===== src/rtl/atomrvcore_dccm_arbiter.sv =====
// Round-robin two-port front end for the single-port DCCM.
// Sub-word stores are expanded into a read-modify-write pair.
module atomrvcore_dccm_arbiter #(
  parameter int DATAWIDTH = 32
) (
  input  logic                   clk_i,
  input  logic                   rst_ni,
  input  logic                   p0_req_i,
  input  logic                   p0_we_i,
  input  logic [DATAWIDTH-1:0]   p0_addr_i,
  input  logic [DATAWIDTH-1:0]   p0_wdata_i,
  input  logic [DATAWIDTH/8-1:0] p0_be_i,
  output logic                   p0_gnt_o,
  output logic                   p0_rvalid_o,
  output logic [DATAWIDTH-1:0]   p0_rdata_o,
  input  logic                   p1_req_i,
  input  logic                   p1_we_i,
  input  logic [DATAWIDTH-1:0]   p1_addr_i,
  input  logic [DATAWIDTH-1:0]   p1_wdata_i,
  input  logic [DATAWIDTH/8-1:0] p1_be_i,
  output logic                   p1_gnt_o,
  output logic                   p1_rvalid_o,
  output logic [DATAWIDTH-1:0]   p1_rdata_o,
  output logic [DATAWIDTH-1:0]   dccm_addr_o,
  output logic [DATAWIDTH-1:0]   dccm_wdata_o,
  output logic                   dccm_wr_en_o,
  output logic                   dccm_rd_en_o,
  input  logic [DATAWIDTH-1:0]   dccm_rdata_i
);

  localparam int BW = DATAWIDTH / 8;
  localparam logic [0:0] IDLE   = 1'b0;
  localparam logic [0:0] RMW_WR = 1'b1;

  logic [0:0]           state_q;
  logic                 prio_q;
  logic                 cap_port_q;
  logic [DATAWIDTH-1:0] cap_addr_q;
  logic [DATAWIDTH-1:0] cap_wdata_q;
  logic [DATAWIDTH-1:0] cap_old_q;
  logic [BW-1:0]        cap_be_q;
  logic                 p0_rvalid_q;
  logic                 p1_rvalid_q;
  logic [DATAWIDTH-1:0] p0_rdata_q;
  logic [DATAWIDTH-1:0] p1_rdata_q;

  logic                 idle;
  logic                 rmw;
  logic                 pick1;
  logic                 gnt0;
  logic                 gnt1;
  logic                 any_gnt;
  logic                 sel_we;
  logic [DATAWIDTH-1:0] sel_addr;
  logic [DATAWIDTH-1:0] sel_wdata;
  logic [BW-1:0]        sel_be;
  logic [DATAWIDTH-1:0] word_addr;
  logic                 is_read;
  logic                 full_wr;
  logic                 part_wr;
  logic [DATAWIDTH-1:0] merged;

  // Reset gates the outputs so an in-flight RMW write never lands.
  assign idle  = rst_ni & (state_q == IDLE);
  assign rmw   = rst_ni & (state_q == RMW_WR);
  assign pick1 = p1_req_i & (~p0_req_i | prio_q);
  assign gnt0  = idle & p0_req_i & ~pick1;
  assign gnt1  = idle & pick1;
  assign any_gnt = gnt0 | gnt1;

  assign sel_we    = pick1 ? p1_we_i    : p0_we_i;
  assign sel_addr  = pick1 ? p1_addr_i  : p0_addr_i;
  assign sel_wdata = pick1 ? p1_wdata_i : p0_wdata_i;
  assign sel_be    = pick1 ? p1_be_i    : p0_be_i;
  assign word_addr = {sel_addr[DATAWIDTH-1:2], 2'b00};

  assign is_read = any_gnt & ~sel_we;
  assign full_wr = any_gnt & sel_we & (&sel_be);
  assign part_wr = any_gnt & sel_we & ~(&sel_be) & (|sel_be);

  always_comb begin
    merged = cap_old_q;
    for (int i = 0; i < BW; i++) begin
      if (cap_be_q[i]) merged[8*i +: 8] = cap_wdata_q[8*i +: 8];
    end
  end

  always_comb begin
    dccm_addr_o  = '0;
    dccm_wdata_o = '0;
    dccm_wr_en_o = 1'b0;
    dccm_rd_en_o = 1'b0;
    unique case (1'b1)
      rmw: begin
        dccm_wr_en_o = 1'b1;
        dccm_addr_o  = cap_addr_q;
        dccm_wdata_o = merged;
      end
      is_read, part_wr: begin
        dccm_rd_en_o = 1'b1;
        dccm_addr_o  = word_addr;
      end
      full_wr: begin
        dccm_wr_en_o = 1'b1;
        dccm_addr_o  = word_addr;
        dccm_wdata_o = sel_wdata;
      end
      default: ;
    endcase
  end

  always_ff @(posedge clk_i) begin
    if (!rst_ni) begin
      state_q     <= IDLE;
      prio_q      <= 1'b0;
      cap_port_q  <= 1'b0;
      cap_addr_q  <= '0;
      cap_wdata_q <= '0;
      cap_old_q   <= '0;
      cap_be_q    <= '0;
      p0_rvalid_q <= 1'b0;
      p1_rvalid_q <= 1'b0;
      p0_rdata_q  <= '0;
      p1_rdata_q  <= '0;
    end else begin
      p0_rvalid_q <= (gnt0 & ~part_wr) | (rmw & ~cap_port_q);
      p1_rvalid_q <= (gnt1 & ~part_wr) | (rmw & cap_port_q);
      if (gnt0 & ~sel_we) p0_rdata_q <= dccm_rdata_i;
      if (gnt1 & ~sel_we) p1_rdata_q <= dccm_rdata_i;
      if (any_gnt) prio_q <= gnt0;
      case (state_q)
        IDLE: begin
          if (part_wr) begin
            state_q     <= RMW_WR;
            cap_port_q  <= gnt1;
            cap_addr_q  <= word_addr;
            cap_wdata_q <= sel_wdata;
            cap_be_q    <= sel_be;
            cap_old_q   <= dccm_rdata_i;
          end
        end
        RMW_WR: state_q <= IDLE;
        default: state_q <= IDLE;
      endcase
    end
  end

  assign p0_gnt_o    = gnt0;
  assign p1_gnt_o    = gnt1;
  assign p0_rvalid_o = p0_rvalid_q;
  assign p1_rvalid_o = p1_rvalid_q;
  assign p0_rdata_o  = p0_rdata_q;
  assign p1_rdata_o  = p1_rdata_q;

endmodule


===== config.mk =====
export PLATFORM = asap7
export DESIGN_NAME = atomrvcore_dccm_arbiter
export DESIGN_NICKNAME = d
export VERILOG_FILES = /design/src/rtl/atomrvcore_dccm_arbiter.sv
export SDC_FILE = /design/constraint.sdc
export NUM_CORES = 1
export LEC_CHECK = 0
export BUFFER_PORTS_ARGS = -buffer_cell BUFx2_ASAP7_75t_R
export CORE_ASPECT_RATIO = 2
export CORE_UTILIZATION = 45
export CORNER = TC
export CTS_BUF_LIST = BUFx4_ASAP7_75t_R BUFx8_ASAP7_75t_R
export DETAILED_ROUTE_END_ITERATION = 6
export PLACE_DENSITY = 0.77
export SYNTH_ARGS = -nofsm -noshare
export SYNTH_HDL_FRONTEND = slang
export SYNTH_SLANG_ARGS = --single-unit

===== constraint.sdc =====
# times in ps, capacitances in fF
create_clock -name clk_i -period 420 [get_ports clk_i]
set_input_delay 84 -clock clk_i [delete_from_list [all_inputs] [get_ports clk_i]]
set_output_delay 84 -clock clk_i [all_outputs]
set_load 1 [all_outputs]

==> results.json, run 1 <==
{
  "cts_sinks": 167,
  "clock.fmax_mhz": 2280,
  "cts_max_path_buffers": 2,
  "ir_worst_vdd_mv": 2.64,
  "ys_types": 29,
  "layout.cells.non_filler": 1453,
  "syn_to_final_growth_pct": 25.3,
  "cp-startpoint": "prio_q",
  "layout_common_cells": "BUFx2 (243), DFFHQNx1 (167), AO21x1 (136)",
  "placed_cells": 1396,
  "cp.arrival_ps": 354,
  "drv_cap": 0,
  "setup_ws_ps": -18.2,
  "utilization": 0.571,
  "ios": 308,
  "clockPowerShare": 0.305,
  "crit_fanout": 6,
  "syn_area_per_cell_um2": 0.126,
  "grt_max_degree": 134,
  "tritoncts": "built",
  "violations": "negative setup slack",
  "start_util": 0.456,
  "layout.nets": 1440,
  "drive_gt1_frac": 0.439,
  "clk_latency_ps": 64,
  "grt_remaining_overflow": 0,
  "fp.dieH_um": 25.7,
  "grt_pass1_vias": 9619,
  "powerDensity_nw_per_um2": 7580,
  "grt_pass1_wl_um": 5030,
  "netlist_area_um2": 126,
  "finalSetupViolCount": 63,
  "min_from": "dccm_rdata_i[5]",
  "worst_pin_slew_ps": 166,
  "die-area_um2": 355,
  "ys_ff_latch": 167,
  "synth_largest_area_cell": "DFFHQNx1",
  "rsz0062_at_grt": "true",
  "hold_ws_ps": 50.8,
  "dpl.hpwl_um": 2310,
  "htree_levels": 4,
  "status": "complete, but fails checks",
  "period_needed_ps": 438,
  "final_common_cell": "BUFx2",
  "switchingPower_uw": 361,
  "power.share.sequential": 0.457,
  "vias": 10527,
  "power.leakage_nw": 150,
  "port_buffers": 301,
  "crit_type": "reg2out",
  "seq_area_frac_synth": 0.386,
  "critPathRequiredTime_ps": 336,
  "diodes": 0,
  "fp.coreArea_um2": 277,
  "period_share": 1.04,
  "cp-end-kind": "output pin",
  "synth_area_leaders": "DFFHQNx1 (39%), OA211x2 (12%), AO21x1 (9.5%)",
  "rows": 87,
  "path_clk_slew_ps": 21,
  "synth_top_area_share": 0.386,
  "post-place-ws_ps": -2.19,
  "netSwitchingFraction": 0.301,
  "clock_skew_ps": 3.36,
  "dr.pass1.iters": 4,
  "clockRootBuffer": "BUFx8",
  "vias_per_cell": 7.25,
  "postCtsHoldBufs": 0,
  "holdCritPathClass": "in2reg",
  "ant_nets": 0,
  "place_congestion": 0.562,
  "drc": 0,
  "ys_warn_count": 1,
  "pwr-share-comb": 0.238,
  "start_kind": "flop",
  "slew_headroom": 0.482,
  "reg2reg_from": "prio_q",
  "routed_wl_um": 3350,
  "syn-instance-count": 998,
  "numCtsBuffers": 17,
  "drt_iter0_drc": 301,
  "p_int_uw": 837,
  "die_x_um": 13.8,
  "grt_usage": 0.110,
  "avgRoutedWirePerCell_um": 2.31,
  "maxSlewViolCount": 0,
  "final-hold-violation-count": 0
}
registers in the layout, summed over array words and instances, names as in the netlist:
name / cells
cap_addr_q: 30
cap_be_q: 4
cap_old_q: 32
cap_port_q: 1
cap_wdata_q: 32
p0_rdata_o: 32
p0_rvalid_o: 1
p1_rdata_o: 32
p1_rvalid_o: 1
prio_q: 1
state_q: 1
path summary, 6_finish.rpt:
kind / end / slack (ps) / cells after the start
max reg2reg: cap_addr_q[27] / 7 / 13
min reg2reg: p0_rvalid_o / 59 / 1
max: dccm_wdata_o[24] / -18 / 9
min: p1_rdata_o[5] / 51 / 2
critical path: stages, from the launching register on:
cell and delay (ps):
DFFHQNx1 70, NAND2x2 18, BUFx6f 23, AO21x1 26, AOI22x1 20, AND2x2 25
AND3x4 37, BUFx3 26, AO21x1 19, BUFx2 20
layer usage:
metal / wire, µm / global-route usage / part of all wire / vias up
M1: - / - / - / 4001
M4: 352 / 0.0388 / 0.11 / 162
M2: 1240 / 0.240 / 0.37 / 5600
M7: 0 / 0 / 0 / -
M6: 0 / 0 / 0 / 0
M3: 1620 / 0.222 / 0.48 / 762
M5: 139 / 0.0362 / 0.041 / 2
cells in the mapped netlist:
cell	count
DFFHQNx1	167
AO21x1	137
OA211x2	133
INVx1	108
NAND2x1	108
AND3x1	97
BUFx2	84
AND2x2	33
AOI21x1	31
AOI211x1	30
OAI22x1	30
BUFx3	9
OR2x2	4
BUFx12f	3
BUFx6f	3
NAND3x1	3
AO32x1	2
AOI22x1	2
NOR2x1	2
OAI21x1	2
OR4x1	2
AO211x2	1
BUFx4f	1
INVx2	1
NAND2x2	1
NAND3x2	1
OA21x2	1
OR3x1	1
TIELOx1	1
what timing repair did:
action | CTS | global route
setup buffers | 12 | 4
endpoints found under the setup margin | 64 | 117
gates resized for setup | 52 | 30
pin swaps | 8 | 5
gates cloned | 6 | 2
through the flow:
step	total power, mW	instance area [µm²]	TNS, ps
finish	1.20	158	-745
CTS	1.20	156	-1006
global placement	0.827	148	0
global route	1.23	158	-1504
detailed placement	0.830	148	-8.40
floorplan	0.762	126	0
cell families after synthesis:
kind of cell,share of synthesized area
AO/OA/AOI/OAI,0.332
AND/OR/NAND/NOR,0.179
buffers and inverters,0.103
flip-flops,0.386
other,0.000347
power groups by stage:
stage	registers [mW]	clock network, mW	logic [mW]
after global placement	0.565	0	0.263
final	0.547	0.366	0.285
after floorplan	0.558	0	0.204
after global routing	0.549	0.386	0.298
after detailed placement	0.565	0	0.265
after CTS	0.548	0.371	0.277
layout make-up:
class / count / area [µm²]
fill: 1475 / 119
multi-input combinational: 621 / 65.0
inverter: 109 / 4.80
timing repair buffer: 348 / 29.1
clock inverter: 13 / 2.01
clock buffer: 19 / 3.25
tap: 174 / 5.07
sequential: 167 / 48.7
tie: 2 / 0.0875
(Power assumes the default switching activity.)
==> inputs of run 2 (changes only) <==
--- a/config.mk
+++ b/config.mk
@@ -7,11 +7,12 @@
 export LEC_CHECK = 0
 export BUFFER_PORTS_ARGS = -buffer_cell BUFx2_ASAP7_75t_R
 export CORE_ASPECT_RATIO = 2
+export CORE_MARGIN = 1
 export CORE_UTILIZATION = 45
 export CORNER = TC
-export CTS_BUF_LIST = BUFx4_ASAP7_75t_R BUFx8_ASAP7_75t_R
+export CTS_BUF_LIST = BUFx8_ASAP7_75t_R BUFx16f_ASAP7_75t_R
 export DETAILED_ROUTE_END_ITERATION = 6
-export PLACE_DENSITY = 0.77
+export PLACE_DENSITY = 0.8
 export SYNTH_ARGS = -nofsm -noshare
 export SYNTH_HDL_FRONTEND = slang
 export SYNTH_SLANG_ARGS = --single-unit
==> run 2 against run 1 <==
Compared with the run above: the run still ends with negative setup slack unresolved; cell area increased by 1.5%; routed wire length decreased by 1.1%; final cell count unchanged; via count decreased by 0.97%; setup slack got worse by 16 ps; clock skew increased by 2.7 ps; clock power increased by 47%; critical path depth unchanged.
==> results.json, run 2 (synthesized netlist as in run 1, its figures left out) <==
{
  "status": "complete, but fails checks",
  "violations": "negative setup slack",
  "postCtsHoldBufs": 0,
  "powerDensity_nw_per_um2": 8550,
  "start_util": 0.456,
  "place_congestion": 0.571,
  "start_kind": "flop",
  "tritoncts": "built",
  "fp.dieH_um": 25.7,
  "numCtsBuffers": 17,
  "path_buf_inv": 3,
  "vias_per_cell": 7.17,
  "dr.pass1.iters": 5,
  "cpPeakStageDelay_ps": 61,
  "crit_type": "reg2out",
  "multiInputGateArea_um2": 64.6,
  "port_buffers": 301,
  "diodes": 0,
  "grt_pass1_wl_um": 5090,
  "clk_latency_ps": 78,
  "drv_cap": 0,
  "final-hold-violation-count": 0,
  "die_x_um": 13.8,
  "n_fill_cell": 1414,
  "layout_common_cells": "BUFx2 (241), DFFHQNx1 (167), AO21x1 (136)",
  "final.setup.tns_ps": -1469,
  "worst_pin_slew_ps": 185,
  "period_share": 1.08,
  "ant_nets": 0,
  "die-area_um2": 355,
  "htree_levels": 4,
  "period_needed_ps": 454,
  "vias": 10425,
  "grt_remaining_overflow": 0,
  "rsz0062_at_grt": "true",
  "holdCritPathClass": "in2reg",
  "ios": 308,
  "power.leakage_nw": 153,
  "ir_worst_vdd_mv": 3.65,
  "fp.coreArea_um2": 277,
  "slew_headroom": 0.421,
  "dpl.hpwl_um": 2340,
  "drive_gt1_frac": 0.438,
  "cp.arrival_ps": 370,
  "clock.fmax_mhz": 2200,
  "layout.nets": 1440,
  "crit_family": "simple AND/OR/NAND/NOR gates",
  "placed_cells": 1397,
  "maxSlewViolCount": 0,
  "crit_chain": "NAND2x2 > BUFx6f > AO21x1 > AOI22x1 > AND2x2 > AND3x4 > BUFx6f > AO21x1 > BUFx3",
  "layout.cells.non_filler": 1453,
  "grt_usage": 0.111,
  "critPathRequiredTime_ps": 336,
  "path_clk_slew_ps": 14,
  "grt_pass1_vias": 9715,
  "slowest_stage": "DFFHQNx1",
  "grt_max_degree": 134,
  "rows": 87,
  "seq_area_um2": 48.7,
  "syn_to_final_growth_pct": 27.1,
  "drt_iter0_drc": 283,
  "cts_sinks": 167,
  "drc": 0,
  "clock_skew_ps": 6.03,
  "final_common_cell": "BUFx2",
  "cp-end-kind": "output pin",
  "routed_wl_um": 3310,
  "clockRootBuffer": "BUFx8",
  "cts_max_path_buffers": 2,
  "crit_fanout": 6,
  "avgRoutedWirePerCell_um": 2.28,
  "finalSetupViolCount": 64,
  "setup_ws_ps": -34.2
}
[run 2: final timing paths]
check	start	to	slack [ps]	depth (start not counted)
worst max-delay path	prio_q	dccm_wdata_o[8]	-34	9
worst min-delay path	p0_addr_i[23]	cap_addr_q[23]	38	3
worst max register to register	prio_q	p1_rdata_o[5]	44	9
worst min register to register	cap_port_q	p0_rvalid_o	64	1
[run 2: where the power goes]
group          leakage (nW)  switching, mW  internal, mW
registers              37.2         0.0241         0.527
logic                   105          0.138         0.144
clock network          10.8          0.225         0.312
total                   153          0.388         0.983
[run 2: what timing repair did]
action	4_1_cts	5_1_grt
gates resized for setup	79	13
endpoints found under the setup margin	64	65
gates cloned	6	0
pin swaps	11	15
setup buffers	13	5
[run 2: per-stage QoR]
stage / area (µm²) / utilization / power [mW] / setup slack, ps / hold WS [ps]
after floorplan: 126 / - / 0.762 / 46.2 / 60.6
after global placement: 148 / 0.536 / 0.829 / -6.26 / 62.3
after detailed placement: 148 / 0.536 / 0.832 / -9.08 / 63.5
after CTS: 160 / 0.578 / 1.38 / -31.4 / 33.5
after global routing: 160 / 0.580 / 1.41 / -44.2 / 34.3
final: 160 / 0.580 / 1.37 / -34.2 / 37.8
[run 2: area by class of cell]
class,instances,area share
tap,174,0.0316
clock buffer,20,0.0364
clock inverter,12,0.0148
sequential,167,0.304
inverter,109,0.0299
tie,2,0.000545
multi-input combinational,621,0.403
timing repair buffer,348,0.180
[run 2: worst min-delay path, delay by kind of cell]
| kind | cells | cell delay (ps) |
|---|---|---|
| AO/OA/AOI/OAI | 2 | 30 |
| buffers and inverters | 1 | 16 |
[run 2: layer usage]
metal	wire (µm)	up-vias	part of all wire	global-route usage
M7	0	-	0	0
M4	377	139	0.11	0.0442
M1	-	4003	-	-
M3	1590	758	0.48	0.220
M2	1200	5525	0.36	0.241
M5	147	0	0.044	0.0395
M6	0	0	0	0
==> inputs of run 3 (changes only) <==
--- a/config.mk
+++ b/config.mk
@@ -6,13 +6,14 @@
 export NUM_CORES = 1
 export LEC_CHECK = 0
 export BUFFER_PORTS_ARGS = -buffer_cell BUFx2_ASAP7_75t_R
+export CAP_MARGIN = 20
 export CORE_ASPECT_RATIO = 2
 export CORE_MARGIN = 1
 export CORE_UTILIZATION = 45
 export CORNER = TC
 export CTS_BUF_LIST = BUFx8_ASAP7_75t_R BUFx16f_ASAP7_75t_R
 export DETAILED_ROUTE_END_ITERATION = 6
-export PLACE_DENSITY = 0.8
+export PLACE_DENSITY = 0.69
 export SYNTH_ARGS = -nofsm -noshare
 export SYNTH_HDL_FRONTEND = slang
 export SYNTH_SLANG_ARGS = --single-unit
==> run 3 against run 2 <==
Compared with the run above: the flow still finishes with violations (negative setup slack); critical path type unchanged; largest power group unchanged; highest routed layer unchanged; first-iteration DRC count up 20%; via count shrank 2.2%; final cell count down 0.96%.
==> results.json, run 3 (synthesized netlist as in run 1, its figures left out) <==
{
  "post-place-ws_ps": -0.301,
  "grt_pass1_vias": 9641,
  "start_kind": "flop",
  "wl_m2_um": 1220,
  "layout.nets": 1426,
  "hold_ws_ps": 37.5,
  "htree_levels": 4,
  "powerDensity_nw_per_um2": 8690,
  "rows": 87,
  "placed_cells": 1400,
  "drv_cap": 0,
  "p_total_mw": 1.37,
  "routed_wl_um": 3240,
  "drive_gt1_frac": 0.432,
  "fp.coreArea_um2": 277,
  "ios": 308,
  "diodes": 0,
  "worst_pin_slew_ps": 280,
  "cp-startpoint": "prio_q",
  "period_share": 1.06,
  "syn_to_final_growth_pct": 24.9,
  "tritoncts": "built",
  "setup_ws_ps": -25.0,
  "clk_latency_ps": 79,
  "finalSetupViolCount": 63,
  "postCtsHoldBufs": 0,
  "clock.fmax_mhz": 2250,
  "holdCritPathClass": "in2reg",
  "drc": 0,
  "grt_max_degree": 112,
  "slew_headroom": 0.124,
  "power.leakage_nw": 147,
  "period_needed_ps": 445,
  "avgRoutedWirePerCell_um": 2.25,
  "crit_type": "reg2out",
  "violations": "negative setup slack",
  "wl_m4_um": 324,
  "numCtsBuffers": 17,
  "dr.pass1.iters": 4,
  "vias": 10199,
  "port_buffers": 301,
  "min_from": "p0_addr_i[29]",
  "layout_common_cells": "BUFx2 (269), DFFHQNx1 (166), AO21x1 (136)",
  "rsz0062_at_grt": "true",
  "maxSlewViolCount": 0,
  "final-hold-violation-count": 0,
  "utilization": 0.570,
  "start_util": 0.456,
  "cts_max_path_buffers": 2,
  "grt_pass1_wl_um": 5020,
  "final_common_cell": "BUFx2",
  "dpl.hpwl_um": 2340,
  "fp.dieH_um": 25.7,
  "path_clk_slew_ps": 17,
  "ant_nets": 0,
  "layout.cells.non_filler": 1439,
  "grt_usage": 0.110,
  "clockRootBuffer": "BUFx8",
  "critPathRequiredTime_ps": 336,
  "crit_fanout": 31,
  "vias_per_cell": 7.09,
  "grt_remaining_overflow": 0,
  "cp-end-kind": "output pin",
  "status": "complete, but fails checks",
  "ir_worst_vdd_mv": 3.47,
  "clock_skew_ps": 5.53,
  "place_congestion": 0.573,
  "die-area_um2": 355,
  "reg2reg_from": "prio_q",
  "drt_iter0_drc": 340,
  "cp.arrival_ps": 361,
  "wl_m3_um": 1570,
  "die_x_um": 13.8,
  "cts_sinks": 167
}
-- run 3: cell count changes in the layout (fill, tap and decap cells not counted), sizes merged --
cell and change:
BUF -15, CKINVDC -1, INV +1, NAND2 +1
-- run 3: stage by stage --
stage | setup TNS [ps] | cell area (µm²)
floorplan | 0 | 126
global placement | 0 | 148
detailed placement | -0.301 | 148
CTS | -1320 | 157
global route | -1997 | 158
finish | -1129 | 158
-- run 3: final timing paths --
| check | slack [ps] | end | cells past startpoint |
|---|---|---|---|
| max | -25 | dccm_wdata_o[8] | 7 |
| min | 37 | cap_addr_q[29] | 3 |
| max reg2reg | 45 | cap_old_q[11] | 9 |
| min reg2reg | 64 | p0_rvalid_o | 1 |
-- run 3: critical path, stage by stage, from the launching register on --
cell	delay [ps]
DFFHQNx2	73
NAND2x2	30
BUFx6f	23
BUFx3	37
AND3x1	34
AO21x1	23
AO21x1	22
BUFx2	21
-- run 3: cell type report --
class / count / area (µm²)
fillers: 1516 / 119
multi-input cells: 622 / 64.7
flip-flops and latches: 167 / 48.7
repair buffers: 333 / 26.1
clock buffers: 20 / 5.98
well taps: 174 / 5.07
inverters: 109 / 4.81
clock inverters: 12 / 2.14
tie cells: 2 / 0.0875
-- run 3: where the power goes --
part	leakage (nW)	total, mW	switching (mW)	internal [mW]
sequential	37.3	0.551	0.0243	0.527
combinational	98.5	0.273	0.136	0.137
clock	11.0	0.545	0.226	0.319
total	147	1.37	0.386	0.983
-- run 3: per-layer routing --
layer	GRT usage	vias up	share of wire
M3	0.221	634	0.48
M2	0.233	5452	0.38
M6	0	0	0
M4	0.0438	137	0.10
M7	0	-	0
M1	-	3976	-
M5	0.0381	0	0.040
-- run 3: repair_timing --
| item | CTS | global route |
|---|---|---|
| pin swaps | 2 | 0 |
| gates cloned | 1 | 0 |
| endpoints found under the setup margin | 64 | 65 |
| gates resized for setup | 41 | 3 |
| setup buffers | 4 | 2 |
